`src/rtl/stu_operand_packer_pkg.sv`:
```
// Shared types for the store-operand packer.
// Default geometry mirrors the vector unit: two 64-bit ELEN slots per packed word.
package stu_operand_packer_pkg;

  localparam int unsigned Nr_SIMD = 2;
  localparam int unsigned ELEN    = 64;

  typedef logic [ELEN-1:0]         elen_t;
  typedef logic [Nr_SIMD*ELEN-1:0] elen_simd_t;
  typedef logic [Nr_SIMD-1:0]      stu_pack_slot_mask_t;

  // Packed word as handed to the store unit
  typedef struct packed {
    elen_simd_t          data;
    stu_pack_slot_mask_t mask;
    logic                last;
  } stu_pack_word_t;

endpackage

```
`src/rtl/stu_pack_acc.sv`:
```
// Slot counter plus data/mask accumulator for the store-operand packer.
// A closing beat either clears the accumulator (group moved on) or, when
// 'keep' is high, freezes the completed group in place until 'flush'.
// Under STU_PACK_DBUF_EN the closing group is also exposed combinationally
// so the top can move it into its output register on the closing cycle.
module stu_pack_acc
  import stu_operand_packer_pkg::*;
#(
  parameter int unsigned NrSimd = Nr_SIMD,
  parameter int unsigned ElenW  = ELEN
) (
  input  logic                     clk,
  input  logic                     rst_n,
  input  logic                     beat_vld,
  input  logic [ElenW-1:0]         beat_data,
  input  logic                     beat_last,
  input  logic                     keep,
  input  logic                     flush,
  output logic [NrSimd*ElenW-1:0]  acc_data,
  output logic [NrSimd-1:0]        acc_mask,
  output logic                     acc_last,
  output logic                     acc_closed,
`ifdef STU_PACK_DBUF_EN
  output logic                     close,
  output logic [NrSimd*ElenW-1:0]  merged_data,
  output logic [NrSimd-1:0]        merged_mask,
`endif
  output logic                     cnt_nz
);

  localparam int unsigned CntW = $clog2(NrSimd);
  localparam logic [CntW-1:0] LastSlot = CntW'(NrSimd - 1);

  logic [CntW-1:0]         cnt_p0;
  logic [NrSimd*ElenW-1:0] data_p0;
  logic [NrSimd-1:0]       mask_p0;
  logic                    last_p0;
  logic                    closed_p0;

  logic [NrSimd*ElenW-1:0] nxt_data;
  logic [NrSimd-1:0]       nxt_mask;
  logic                    grp_close;

  // Current group with the incoming beat dropped into slot cnt
  always_comb begin
    nxt_data = data_p0;
    nxt_mask = mask_p0;
    nxt_data[ElenW*int'(cnt_p0) +: ElenW] = beat_data;
    nxt_mask[cnt_p0] = 1'b1;
  end

  assign grp_close = beat_vld && ((cnt_p0 == LastSlot) || beat_last);

  // ---- stage p0: accumulator ----
  always_ff @(posedge clk) begin
    if (!rst_n) begin
      cnt_p0    <= '0;
      data_p0   <= '0;
      mask_p0   <= '0;
      last_p0   <= 1'b0;
      closed_p0 <= 1'b0;
    end else if (flush) begin
      data_p0   <= '0;
      mask_p0   <= '0;
      last_p0   <= 1'b0;
      closed_p0 <= 1'b0;
    end else if (beat_vld) begin
      if (grp_close) begin
        cnt_p0 <= '0;
        if (keep) begin
          data_p0   <= nxt_data;
          mask_p0   <= nxt_mask;
          last_p0   <= beat_last;
          closed_p0 <= 1'b1;
        end else begin
          data_p0 <= '0;
          mask_p0 <= '0;
          last_p0 <= 1'b0;
        end
      end else begin
        cnt_p0  <= cnt_p0 + CntW'(1);
        data_p0 <= nxt_data;
        mask_p0 <= nxt_mask;
      end
    end
  end

  assign acc_data   = data_p0;
  assign acc_mask   = mask_p0;
  assign acc_last   = last_p0;
  assign acc_closed = closed_p0;
  assign cnt_nz     = (cnt_p0 != '0);

`ifdef STU_PACK_DBUF_EN
  assign close       = grp_close;
  assign merged_data = nxt_data;
  assign merged_mask = nxt_mask;
`endif

endmodule

```
`src/rtl/stu_operand_packer.sv`:
```
// Store-operand packer: gathers NrSimd ELEN beats into one packed word for the
// vector store unit, zero-padding a short final group and flagging live slots.
// Optional macro STU_PACK_DBUF_EN adds an output register behind the
// accumulator so beats keep flowing while a packed word waits.
module stu_operand_packer
  import stu_operand_packer_pkg::*;
#(
  parameter int unsigned NrSimd = Nr_SIMD,
  parameter int unsigned ElenW  = ELEN
) (
  input  logic                    clk_i,
  input  logic                    rst_ni,
  input  logic [ElenW-1:0]        in_operand_i,
  input  logic                    in_valid_i,
  input  logic                    in_last_i,
  output logic                    in_ready_o,
  output logic [NrSimd*ElenW-1:0] out_operand_o,
  output logic [NrSimd-1:0]       out_slot_mask_o,
  output logic                    out_last_o,
  output logic                    out_valid_o,
  input  logic                    out_ready_i,
  output logic                    busy_o
);

  logic                    beat_vld;
  logic                    keep;
  logic                    flush;
  logic [NrSimd*ElenW-1:0] acc_data;
  logic [NrSimd-1:0]       acc_mask;
  logic                    acc_last;
  logic                    acc_closed;
  logic                    cnt_nz;

  assign beat_vld = in_valid_i && in_ready_o;

`ifdef STU_PACK_DBUF_EN
  logic                    close;
  logic [NrSimd*ElenW-1:0] merged_data;
  logic [NrSimd-1:0]       merged_mask;
  logic                    move_ok;
  logic [NrSimd*ElenW-1:0] data_p1;
  logic [NrSimd-1:0]       mask_p1;
  logic                    last_p1;
  logic                    vld_p1;
`endif

  stu_pack_acc #(
    .NrSimd (NrSimd),
    .ElenW  (ElenW)
  ) u_acc (
    .clk         (clk_i),
    .rst_n       (rst_ni),
    .beat_vld    (beat_vld),
    .beat_data   (in_operand_i),
    .beat_last   (in_last_i),
    .keep        (keep),
    .flush       (flush),
    .acc_data    (acc_data),
    .acc_mask    (acc_mask),
    .acc_last    (acc_last),
    .acc_closed  (acc_closed),
`ifdef STU_PACK_DBUF_EN
    .close       (close),
    .merged_data (merged_data),
    .merged_mask (merged_mask),
`endif
    .cnt_nz      (cnt_nz)
  );

`ifdef STU_PACK_DBUF_EN
  // Output slot is free when empty or draining this cycle
  assign move_ok = !vld_p1 || out_ready_i;
  assign keep    = !move_ok;
  assign flush   = acc_closed && move_ok;

  // ---- stage p1: output register fed by held group or closing group ----
  always_ff @(posedge clk_i) begin
    if (!rst_ni) begin
      data_p1 <= '0;
      mask_p1 <= '0;
      last_p1 <= 1'b0;
      vld_p1  <= 1'b0;
    end else if (acc_closed && move_ok) begin
      data_p1 <= acc_data;
      mask_p1 <= acc_mask;
      last_p1 <= acc_last;
      vld_p1  <= 1'b1;
    end else if (close && move_ok) begin
      data_p1 <= merged_data;
      mask_p1 <= merged_mask;
      last_p1 <= in_last_i;
      vld_p1  <= 1'b1;
    end else if (vld_p1 && out_ready_i) begin
      data_p1 <= '0;
      mask_p1 <= '0;
      last_p1 <= 1'b0;
      vld_p1  <= 1'b0;
    end
  end

  assign out_operand_o   = data_p1;
  assign out_slot_mask_o = mask_p1;
  assign out_last_o      = last_p1;
  assign out_valid_o     = vld_p1;
  assign in_ready_o      = !acc_closed;
  assign busy_o          = cnt_nz || vld_p1 || acc_closed;
`else
  // Accumulator doubles as the output register: a closed group is the valid word
  assign keep            = 1'b1;
  assign flush           = acc_closed && out_ready_i;
  assign out_operand_o   = acc_data;
  assign out_slot_mask_o = acc_mask;
  assign out_last_o      = acc_last;
  assign out_valid_o     = acc_closed;
  assign in_ready_o      = !acc_closed;
  assign busy_o          = cnt_nz || acc_closed;
`endif

endmodule

```
`config.mk`:
```
export PLATFORM = asap7
export DESIGN_NAME = stu_operand_packer
export DESIGN_NICKNAME = d
export VERILOG_FILES = /design/src/rtl/stu_operand_packer_pkg.sv /design/src/rtl/stu_pack_acc.sv /design/src/rtl/stu_operand_packer.sv
export SDC_FILE = /design/constraint.sdc
export NUM_CORES = 1
export LEC_CHECK = 0
export BUFFER_PORTS_ARGS = -buffer_cell BUFx2_ASAP7_75t_R
export CELL_PAD_IN_SITES_DETAIL_PLACEMENT = 0
export CELL_PAD_IN_SITES_GLOBAL_PLACEMENT = 1
export CORE_MARGIN = 1
export CORE_UTILIZATION = 36
export CORNER = BC
export DETAILED_ROUTE_END_ITERATION = 8
export GPL_TIMING_DRIVEN = 0
export PLACE_DENSITY = 0.84
export SYNTH_ARGS = -nofsm -noshare
export SYNTH_HDL_FRONTEND = slang
export SYNTH_HIERARCHICAL = 1
export SYNTH_MINIMUM_KEEP_SIZE = 0
export SYNTH_SLANG_ARGS = --single-unit
```
`constraint.sdc`:
```
# times in ps, capacitances in fF
create_clock -name clk_i -period 171 [get_ports clk_i]
set_input_delay 17.1 -clock clk_i [delete_from_list [all_inputs] [get_ports clk_i]]
set_output_delay 17.1 -clock clk_i [all_outputs]
set_load 1 [all_outputs]
```
# Word-level counts from Yosys, hierarchy flattened
# Cells that the tools add are included.
# totals
output_inout_bits	134
register_bits	133
wordCells	28
# op_classes
bitwise_logic	3
reduce_logical	10
add_sub_neg	2
magnitude_cmp	2
n_shift	2
muxes	4
# ops
operator	n
$bwmux W128	1
$shift A64 B34 Y128 const A	1
$shiftx A64 B34 Y128	1
$neg A7 Y34	1
$logic_and A1 B1 Y1	4
$reduce_and A2 Y1	2
$logic_or A1 B1 Y1	2
$lt A1 B2 Y1 const B	1
$mux W1	2
$not A1 Y1	2
$or A2 B2 Y2	1
$reduce_or A2 Y1	1
$add A1 B1 Y1 const B	1
$demux W1 S1	1
$ge A1 B1 Y1 const B	1
$logic_not A1 Y1	1

# Logic depth before layout (Yosys ltp)
# Gate-level depths: netlist (run 1).
# depth
word_depth	5
ltp_mapped	9

# Hierarchy
# The synthesis (run 1) kept the hierarchy.
# modules_own_cells
module	area_per_inst_um2	cells_per_inst	n_inst
stu_pack_acc	88.457	739	1
stu_operand_packer	0.437	5	1

# Worst setup path before layout (run 1)
# Ideal clock, no wire load.
# synth_timing
path_type	flip-flop to flip-flop
from	reg u_acc.closed_p0 (netlist: u_acc/acc_closed)
to	reg u_acc.data_p0[55] (netlist: u_acc/acc_data[55])
t_arrival_ps	167.9
required_time_ps	155.6
stages_incl_launch_ff	10
period_less_slack_ps	183.4
path_slack_ps	-12.4
setup_time_ps	15.4
path_cell_list	DFFHQNx1 INVx1 INVx3 AND2x4 BUFx6f NAND2x2 BUFx3 BUFx3 NAND2x1 AND4x1
# synth_between
elab_chain_len	2
# synth_rtl
element	line_no	source
start, declared	stu_pack_acc.sv:38	logic closed_p0;
start signal, assigned	stu_pack_acc.sv:61	closed_p0 <= 1'b0;
start signal, assigned	stu_pack_acc.sv:66	closed_p0 <= 1'b0;
start signal, assigned	stu_pack_acc.sv:74	closed_p0 <= 1'b1;
$logic_not A1 Y1	stu_operand_packer.sv:115	assign in_ready_o = !acc_closed;
net in_ready_o	stu_operand_packer.sv:16	output logic in_ready_o,
$logic_and A1 B1 Y1	stu_operand_packer.sv:34	assign beat_vld = in_valid_i && in_ready_o;
net beat_vld	stu_operand_packer.sv:25	logic beat_vld;
end signal, assigned	stu_pack_acc.sv:71	data_p0 <= nxt_data;
end signal, assigned	stu_pack_acc.sv:82	data_p0 <= nxt_data;
end, declared	stu_pack_acc.sv:35	logic [NrSimd*ElenW-1:0] data_p0;
# The timed path passes the listed nets, and every way through them passes these cells.
# A chain may end at the register's enable or synchronous reset.

# Final worst setup path (run 1)
# layout_timing
from	reg u_acc.closed_p0 (netlist: u_acc/acc_closed)
to	reg u_acc.data_p0[25] (netlist: u_acc/acc_data[25])
# layout_between
elab_chain_len	2
# layout_rtl
element	line_no
$logic_not A1 Y1	stu_operand_packer.sv:115
$logic_and A1 B1 Y1	stu_operand_packer.sv:34
net beat_vld	stu_operand_packer.sv:25
# The timed path passes the listed nets, and every way through them passes these cells.

==> results of run 1 <==
-- through the flow --
step	hold slack, ps	util, %	cells	total power, mW	TNS, ps
2_1_floorplan	17.3	-	746	1.82	-371
3_3_place_gp	31.8	44.7	1062	2.01	-2222
3_5_place_dp	32.2	44.7	1062	2.01	-2394
4_1_cts	0.104	52.6	1235	3.63	-297
5_1_grt	0.380	53.2	1240	3.74	-893
6_report	2.45	53.2	1240	3.65	-391
-- placed cells by master (no fill, tap or decap), drive strengths merged --
cell type / Yosys / routed
NAND2: 66 / 66
AO32: 1 / 1
AND4: 130 / 130
BUF: 71 / 450
OA21: 3 / 3
TIEHI: 1 / 3
OA211: 1 / 1
OR2: 65 / 65
DFFHQN: 133 / 133
AND3: 2 / 2
OR3: 64 / 64
AO211: 1 / 1
INV: 137 / 138
AND2: 3 / 3
AO21: 66 / 66
-- flip-flops by register name, indices dropped and copies added, names as in the netlist --
| register | flops |
|---|---|
| u_acc/acc_last | 1 |
| u_acc/acc_data | 128 |
| u_acc/acc_mask | 2 |
| u_acc/acc_closed | 1 |
| u_acc/cnt_nz | 1 |
-- final timing paths --
| path | startpoint | end | slack, ps | cells past startpoint |
|---|---|---|---|---|
| setup / recovery | u_acc/acc_closed | u_acc/acc_data[25] | -9 | 8 |
| hold reg to reg | u_acc/acc_data[49] | u_acc/acc_data[49] | 46 | 2 |
| setup reg to reg | u_acc/acc_closed | u_acc/acc_data[25] | -9 | 8 |
| hold / removal | in_operand_i[40] | u_acc/acc_data[104] | 2 | 4 |
-- kinds of logic (layout without fill, tap and decap cells) --
kind of cell    after synthesis  after routing  synth area share, %
other cells                   1              3               0.0492
flops                       133            133                 43.6
buf+inv                     208            588                 14.2
simple gates                330            330                 34.7
compound gates               72             72                 7.36
-- where the power goes --
part / leakage, nW / internal, mW / switching (mW)
clock network: 6.10 / 1.03 / 0.500
registers: 21.7 / 1.29 / 0.0469
logic: 63.4 / 0.430 / 0.349
total: 91.2 / 2.76 / 0.895
-- layout make-up --
class | count | area share [%]
Sequential cell | 133 | 30.3
Multi-Input combinational cell | 402 | 29.2
Timing Repair Buffer | 352 | 20.6
Buffer | 68 | 7.40
Clock buffer | 30 | 4.96
Inverter | 137 | 4.76
Tap cell | 114 | 2.59
Tie cell | 3 | 0.102
Clock inverter | 1 | 0.0569
-- critical path: cells and delay by family, from the launching register on --
kind          cells  cell delay (ps)
simple gates      4               73
buf+inv           4               54
flops             1               37
-- what timing repair did --
action	in CTS	in global routing
hold buffers	136	1
gates cloned	4	2
hold endpoints to repair	131	1
resized for setup	49	25
pin swaps	25	16
endpoints found under the setup margin	107	124
setup buffers	4	3
-- routing by layer --
metal	up-vias	wire (um)
M6	0	0
M4	93	246
M5	0	65
M7	-	0
M1	3172	-
M3	517	1130
M2	4137	1090
==> key figures, run 1 <==
Run status
  – Status: complete, but fails checks
  – Failing checks: setup timing

Layout
  – Sequential standard cell area: roughly 39 um^2
  – N_diodes: 0
  – Area of the multi-input gates: 37.5 um^2
  – Post-route cell area: ~130 um^2
  – Share of cells above drive strength 1: 47.2%
  – # nets final: 1,183
  – Fill count: about 1,200
  – Area grow syn2layout: 44.2%

Critical path
  – Crit-path cells: INVx2, INVx3, AND2x4, NAND2x2, BUFx12f, BUFx12f, OR2x2, AND4x1
  – Crit path largest cell delay: 37 ps
  – WP data required: 222 ps
  – Crit-path slowest cell: DFFHQNx1
  – Cell mode on critical path: BUFx12f
  – CP Capture Type: flop
  – Worst Path Max Fanout: 10
  – Startpoint Class: flop
  – CP arrival: 230 ps
  – Setup CP Type: reg2reg

Yosys
  – Async SR Flop Fraction: 0%
  – Cell taking the most area after synthesis: DFFHQNx1
  – Most common flop cell mapped by yosys: DFFHQNx1
  – Mapped Cells: approximately 740
  – Top-count cell post-synth: INVx1
  – Post-Syn Area per Cell: 0.119 um^2
  – Register bit total from synthesis: 133
  – Post-synth cell types: 23
  – Cell area after synthesis: roughly 89 um^2
  – Syn. warnings: 33
  – Synth top area cells: DFFHQNx1 44%, AND4x1 15%, INVx1 6.6%, AO21x1 6.5%, NAND2x1 6.4%
  – Synth top area share: 43.6%
  – Most instantiated cells after synthesis: 134 x INVx1, 133 x DFFHQNx1, 130 x AND4x1
  – Seq/Total Area, Yosys: 43.6%

Clock network
  – Clk slew on worst S/H paths: 11 ps
  – CTS Sinks: 133
  – CTS root buffer: BUFx4
  – Num CTS Buffers: 17
  – CTS tree: done
  – Clock latency on the worst-skew pair: 60 ps
  – CTS H-tree lvls: 4
  – Clock Path Buffers: 2

Pwr
  – Worst vdd ir: slightly below 0.009 V
  – Leak pwr: between 90 and 100 nW
  – Pwr dens: about 28,000 nW/um^2

Routing
  – Initial DRC count: 121
  – Avg Vias per Cell: 6.39
  – WL final: between 2000 and 3000 um
  – Routed len/inst: approximately 2.0 um
  – DRC Markers: 0
  – Detailed Routing Iterations Pass 1: 3
  – Vias: roughly 7,900
  – Routed Antenna Nets: 0

STA
  – Final worst path period need: between 150 and 200 ps
  – Fin. max-slew vios: 0
  – Clock skew: 2.88 ps
  – Final setup violation count: 73
  – Hold Vio Cnt, Final: 0
  – Final WS setup: -8.57 ps
  – Fmax: 5.57 GHz
  – Final period util: 105%
  – Slew headroom: 85.9%
  – RSZ-0062 raised after global routing: yes
  – Worst Max-Slew Pin Slew: 45.1 ps

Global routing
  – GRT overflow: 0
  – M3 GRT Util: around 18%
  – GRT Util Overall: 9.52%
  – Number of global-route vias before repair: 7,512
  – Largest net degree at the start of global routing: 19
  – Busiest grt layer: M2
  – Grt M2 use: 23.0%
  – M4 usage: 3.86%
  – First-pass GRT wire length: 3890 um

Floorplan
  – Starting Density: 36.9%
  – Chip width: 17.7 um
  – Ports: 203
  – Core area: 241 um^2
  – Row count: 57
  – DIE AREA: 314 um^2
  – Die Y: around 18 um

Place
  – Placed Area: between 100 and 150 um^2
  – GP Congestion: 0.545
  – Place WS: -29.0 ps
  – Port Buffers: ~200
  – HPWL after DPL: around 1700 um

Hold path
  – Worst hold-check path type: in2reg

Flow run
  – Max Cap Viol: 0
Note: power is estimated with default switching activity, not from simulation.
==> run 2, diff against run 1 <==
CORE_ASPECT_RATIO = 1.2   (was default)
==> key figures, run 2 (synthesis gave the netlist of run 1 again) <==
Run status
  – Status: complete, but fails checks
  – Failing checks: setup timing

STA
  – RSZ-0062 raised after global routing: yes
  – Fin. max-slew vios: 0 (unchanged)
  – Hold Vio Cnt, Final: 0 (unchanged)
  – Slew headroom: 85.8% (-0.12 points)
  – Final worst path period need: 182 ps (+2.16 ps)
  – Clock skew: 4.33 ps (+1.45 ps)
  – Fmax: 5.50 GHz (-1.2%)
  – Final period util: 106% (+1.3 points)
  – Worst Max-Slew Pin Slew: 45.5 ps (+0.398 ps)
  – Setup TNS: -694 ps (-303 ps)
  – Final WS setup: -10.7 ps (-2.16 ps)
  – Final setup violation count: 114 (+56%)

Global routing
  – GRT Util Overall: 9.42% (-0.10 points)
  – GRT overflow: 0 (unchanged)
  – Largest net degree at the start of global routing: 18 (-1)
  – First-pass GRT wire length: 3790 um (-2.5%)
  – Number of global-route vias before repair: 7,636 (+1.7%)

Layout
  – Share of cells above drive strength 1: 48.1% (+0.96 points)
  – # nets final: 1,201 (+1.5%)
  – Util after Layout: 54.5% (+1.3 points)
  – Area grow syn2layout: 49.2%
  – N_diodes: 0 (unchanged)
  – Max reg flops: 128 (unchanged)
  – Most frequent cells in the layout: 360 x BUFx2, 132 x INVx1, 132 x DFFHQNx1
  – Commonest non-fill, non-tap cell in the layout: BUFx2

Routing
  – Routed len/inst: 2.00 um (-2.0%)
  – Avg Vias per Cell: 6.28 (-1.6%)
  – WL final: 2540 um (+0.44%)
  – DRC Markers: 0 (unchanged)
  – Routed Antenna Nets: 0 (unchanged)
  – Initial DRC count: 175 (+45%)
  – Vias: 7,986 (+0.85%)
  – Detailed Routing Iterations Pass 1: 4 (+1)

Clock network
  – CTS H-tree lvls: 4 (unchanged)
  – Clock latency on the worst-skew pair: 62 ps (about the same)
  – Clock Path Buffers: 2 (unchanged)
  – CTS root buffer: BUFx4
  – CTS Sinks: 133 (unchanged)
  – Num CTS Buffers: 17 (unchanged)
  – Clk slew on worst S/H paths: 12 ps (about the same)
  – CTS tree: done

Critical path
  – Cell mode on critical path: AND2x4
  – Reg2Reg Depth: 8 (unchanged)
  – Reg2reg end: u_acc/acc_data[82]
  – WP data required: 224 ps (+2 ps)
  – Worst Path Max Fanout: 7 (-3)
  – Worst path buffer plus inverter count: 5 (+1)
  – Reg2reg setup slack: -11 ps (-2 ps)
  – Top delay family on crit path: buffers and inverters
  – Crit-path cells: INVx2, BUFx3, AND2x4, INVx3, AND2x4, BUFx6f, BUFx4, AND4x1
  – Setup CP Type: reg2reg
  – Crit-path slowest cell: DFFHQNx1
  – CP Capture Type: flop
  – CP arrival: 235 ps (+5 ps)
  – Crit path largest cell delay: 40 ps (+2 ps)
  – Worst R2R Start: u_acc/acc_closed
  – Startpoint Class: flop

Place
  – Port Buffers: 202 (unchanged)
  – HPWL after DPL: 1720 um (-0.51%)
  – GP Congestion: 0.533 (-2.2%)

Pwr
  – Leak pwr: 95.4 nW (+4.5%)
  – Worst vdd ir: 0.00940 V (+8.7%)
  – Power, Total: 3.71 mW (+1.5%)
  – Pwr dens: 27,900 nW/um^2 (-1.9%)

Floorplan
  – Die Y: 19.2 um (+8.5%)
  – Row count: 63 (+11%)
  – Chip width: 16.3 um (-7.7%)
  – DIE AREA: 314 um^2 (about the same)
  – Ports: 203 (unchanged)
  – Starting Density: 36.5% (-0.36 points)
  – Core area: 243 um^2 (+1.0%)

Hold path
  – Worst hold-check path type: in2reg
  – Min-Delay Path Depth: 5 (+1)
  – Hold EP: u_acc/acc_data[12]
  – Hold path start: in_operand_i[12]

Flow run
  – Max Cap Viol: 0 (unchanged)
[run 2: cell types whose count changed in the layout (fill, tap and decap cells not counted), sizes merged]
cell,delta
BUF,+15
INV,+4
[run 2: metal layers]
layer / wire length [um] / GRT usage [%] / vias to the layer above
M6: 0 / 0 / 0
M3: 1240 / 19.3 / 516
M2: 955 / 20.0 / 4132
M5: 115 / 3.01 / 0
M1: - / - / 3209
M4: 230 / 3.48 / 129
M7: 0 / 0 / -
[run 2: area by class of cell]
type / instances / area (um^2)
inverters: 137 / 6.17
clock inverters: 5 / 0.452
clock buffers: 27 / 6.01
repair buffers: 370 / 29.1
plain buffers: 68 / 10.7
tie cells: 3 / 0.131
flip-flops and latches: 133 / 38.8
multi-input cells: 402 / 37.6
well taps: 126 / 3.67
fillers: 1287 / 111
[run 2: what timing repair did]
item	4_1_cts	5_1_grt
resized for setup	57	73
hold buffers	140	1
setup buffers	6	5
gates cloned	5	11
setup endpoints to repair	118	112
pin swaps	16	49
hold endpoints to repair	131	1
[run 2: report_power, final]
part           internal, mW  switching, mW  total (mW)
Clock                  1.01          0.528        1.54
Combinational         0.471          0.360       0.831
Sequential             1.29         0.0473        1.34
Total                  2.77          0.936        3.71
[run 2: metrics by stage]
stage,hold slack (ps),cells,cell area [um^2],setup WS [ps]
floorplan,17.3,746,89.7,-5.68
global placement,32.0,1074,108,-26.1
detailed placement,32.3,1074,108,-25.3
CTS,0.245,1255,128,-13.2
global route,1.93,1271,133,-16.3
finish,4.69,1271,133,-10.7
[run 2: worst max path at each step]
stage	depth (start not counted)	slack [ps]	startpoint	to
6_report	8	-11	u_acc/acc_closed	u_acc/acc_data[82]
4_1_cts	8	-13	u_acc/acc_closed	u_acc/acc_data[10]
3_3_place_gp	7	-26	u_acc/acc_closed	u_acc/acc_data[78]
3_5_place_dp	7	-25	u_acc/acc_closed	u_acc/acc_data[74]
5_1_grt	8	-16	u_acc/acc_closed	u_acc/acc_data[75]
2_1_floorplan	9	-6	u_acc/acc_closed	u_acc/acc_data[10]
[run 2: worst reg2reg max path: stages, from the launching register on]
cell and delay [ps]:
DFFHQNx1 40, INVx2 11, BUFx3 17, AND2x4 15
INVx3 6, AND2x4 19, BUFx6f 20, BUFx4 24
AND4x1 22
==> run 3, diff against run 2 <==
SKIP_LAST_GASP = 1   (was default)
==> key figures, run 3 (synthesis gave the netlist of run 1 again) <==
STA
  – Setup TNS: -786 ps (-91.9 ps)
  – Slew headroom: 85.8% (about the same)
  – Final WS setup: -11.2 ps (-0.484 ps)
  – Final setup violation count: 129 (+13%)
  – Clock skew: 4.49 ps (+0.163 ps)
  – Final period util: 107% (+0.28 points)
  – Worst Max-Slew Pin Slew: 45.6 ps (+0.127 ps)
  – RSZ-0062 raised after global routing: yes
  – Fmax: 5.49 GHz (-0.27%)
  – Final worst path period need: 182 ps (+0.484 ps)
  – Hold Vio Cnt, Final: 0 (unchanged)
  – Fin Hold WS: 4.51 ps (-0.174 ps)
  – Fin. max-slew vios: 0 (unchanged)

Routing
  – WL M4: 227 um (-1.3%)
  – Routed Antenna Nets: 0 (unchanged)
  – WL final: 2530 um (-0.32%)
  – Avg Vias per Cell: 6.24 (-0.65%)
  – DRC Markers: 0 (unchanged)
  – M2 WL: 959 um (+0.42%)
  – Vias: 7,922 (-0.80%)
  – Initial DRC count: 164 (-6.3%)
  – Routed len/inst: 1.99 um (-0.16%)
  – Detail Route M3 WL: 1230 um (-0.57%)
  – Detailed Routing Iterations Pass 1: 4 (unchanged)

Clock network
  – Clock latency on the worst-skew pair: 62 ps (about the same)
  – Num CTS Buffers: 17 (unchanged)
  – Clk slew on worst S/H paths: 13 ps (about the same)
  – CTS root buffer: BUFx4
  – CTS tree: done
  – CTS Sinks: 133 (unchanged)
  – Clock Path Buffers: 2 (unchanged)
  – CTS H-tree lvls: 4 (unchanged)

Layout
  – Commonest non-fill, non-tap cell in the layout: BUFx2
  – # nets final: 1,199 (-0.17%)
  – Share of cells above drive strength 1: 47.9% (-0.18 points)
  – Most frequent cells in the layout: 362 x BUFx2, 132 x INVx1, 132 x DFFHQNx1
  – Sequential standard cell area: 38.8 um^2 (unchanged)
  – N_diodes: 0 (unchanged)
  – Area grow syn2layout: 48.5%
  – Area of the multi-input gates: 37.5 um^2 (-0.16%)
  – Max reg flops: 128 (unchanged)
  – Fill count: 1,291 (+0.31%)
  – Final cell count without fillers: 1,269 (-0.16%)

Place
  – Port Buffers: 202 (unchanged)
  – GP Congestion: 0.533 (unchanged)
  – HPWL after DPL: 1720 um (unchanged)
  – Placed cells: 1,074 (unchanged)

Critical path
  – Reg2reg setup slack: -11 ps (about the same)
  – Worst Path Max Fanout: 10 (+3)
  – WP data required: 223 ps (about the same)
  – Startpoint Class: flop
  – CP arrival: 234 ps (about the same)
  – Setup CP Type: reg2reg
  – CP Capture Type: flop

Pwr
  – Worst vdd ir: 0.00940 V (about the same)
  – Pwr dens: 28,000 nW/um^2 (+0.22%)
  – Leak pwr: 94.7 nW (-0.70%)

Global routing
  – First-pass GRT wire length: 3790 um (about the same)
  – Largest net degree at the start of global routing: 18 (unchanged)
  – GRT overflow: 0 (unchanged)
  – GRT Util Overall: 9.42% (unchanged)
  – Number of global-route vias before repair: 7,640 (+0.052%)

Run status
  – Failing checks: setup timing
  – Status: complete, but fails checks

Floorplan
  – DIE AREA: 314 um^2 (unchanged)
  – Starting Density: 36.5% (unchanged)
  – Core area: 243 um^2 (unchanged)
  – Chip width: 16.3 um (unchanged)
  – Die Y: 19.2 um (unchanged)
  – Row count: 63 (unchanged)
  – Ports: 203 (unchanged)

Hold path
  – Worst hold-check path type: in2reg

Flow run
  – Max Cap Viol: 0 (unchanged)
[run 3: cell count changes in the layout (fill, tap and decap cells not counted)]
cell	before	now
BUFx12f	26	25
BUFx2	360	362
BUFx6f	36	33
INVx5	3	4
INVx6	1	0
NAND2x1	64	65
NAND2x2	2	1
[run 3: area by class of cell]
| cell class | instances | share of cell area [%] |
|---|---|---|
| buffer | 68 | 7.93 |
| clock buffer | 27 | 4.55 |
| clock inverter | 5 | 0.342 |
| inverter | 137 | 4.66 |
| multi-input combinational | 402 | 28.4 |
| sequential | 133 | 29.4 |
| tap | 126 | 2.78 |
| tie | 3 | 0.0994 |
| timing repair buffer | 368 | 21.8 |
[run 3: metrics by stage]
stage	setup slack, ps	area [um^2]	util [%]	power [mW]
floorplan	-5.68	89.7	-	1.82
global placement	-26.1	108	44.4	2.01
detailed placement	-25.3	108	44.4	2.01
CTS	-13.2	128	52.4	3.63
global route	-16.4	132	54.2	3.78
finish	-11.2	132	54.2	3.70
[run 3: path summary, 6_finish.rpt]
path,startpoint,endpoint,cells past startpoint
max,u_acc/acc_closed,u_acc/acc_data[74],9
min reg2reg,u_acc/acc_data[37],u_acc/acc_data[37],2
min,in_operand_i[12],u_acc/acc_data[12],5
max reg2reg,u_acc/acc_closed,u_acc/acc_data[74],9
[run 3: metal layers]
layer  GRT usage, %  vias up  share of wire (%)
M7                0        -                  0
M6                0        0                  0
M5             3.01        0                4.5
M4             3.46      127                9.0
M3             19.3      504                 49
M2             20.1     4086                 38
M1                -     3205                  -
[run 3: power breakdown]
part	switching [mW]	total, mW	internal, mW
registers	0.0470	1.34	1.29
logic	0.357	0.821	0.464
clock network	0.529	1.54	1.01
total	0.933	3.70	2.76
[run 3: repair_timing]
item	in CTS	in global routing
endpoints found under the hold margin	131	1
hold buffers	140	1
cloned	5	9
pin swaps	16	51
setup buffers	6	5
gates resized for setup	55	62
setup endpoints to repair	118	109
[run 3: worst max-delay path, stage by stage (launching register included)]
cell and delay [ps]:
DFFHQNx1 38, INVx2 13, INVx3 6, AND2x4 15, BUFx6f 14, INVx5 7
BUFx12f 16, BUFx6f 18, OR3x1 13, AND4x1 23
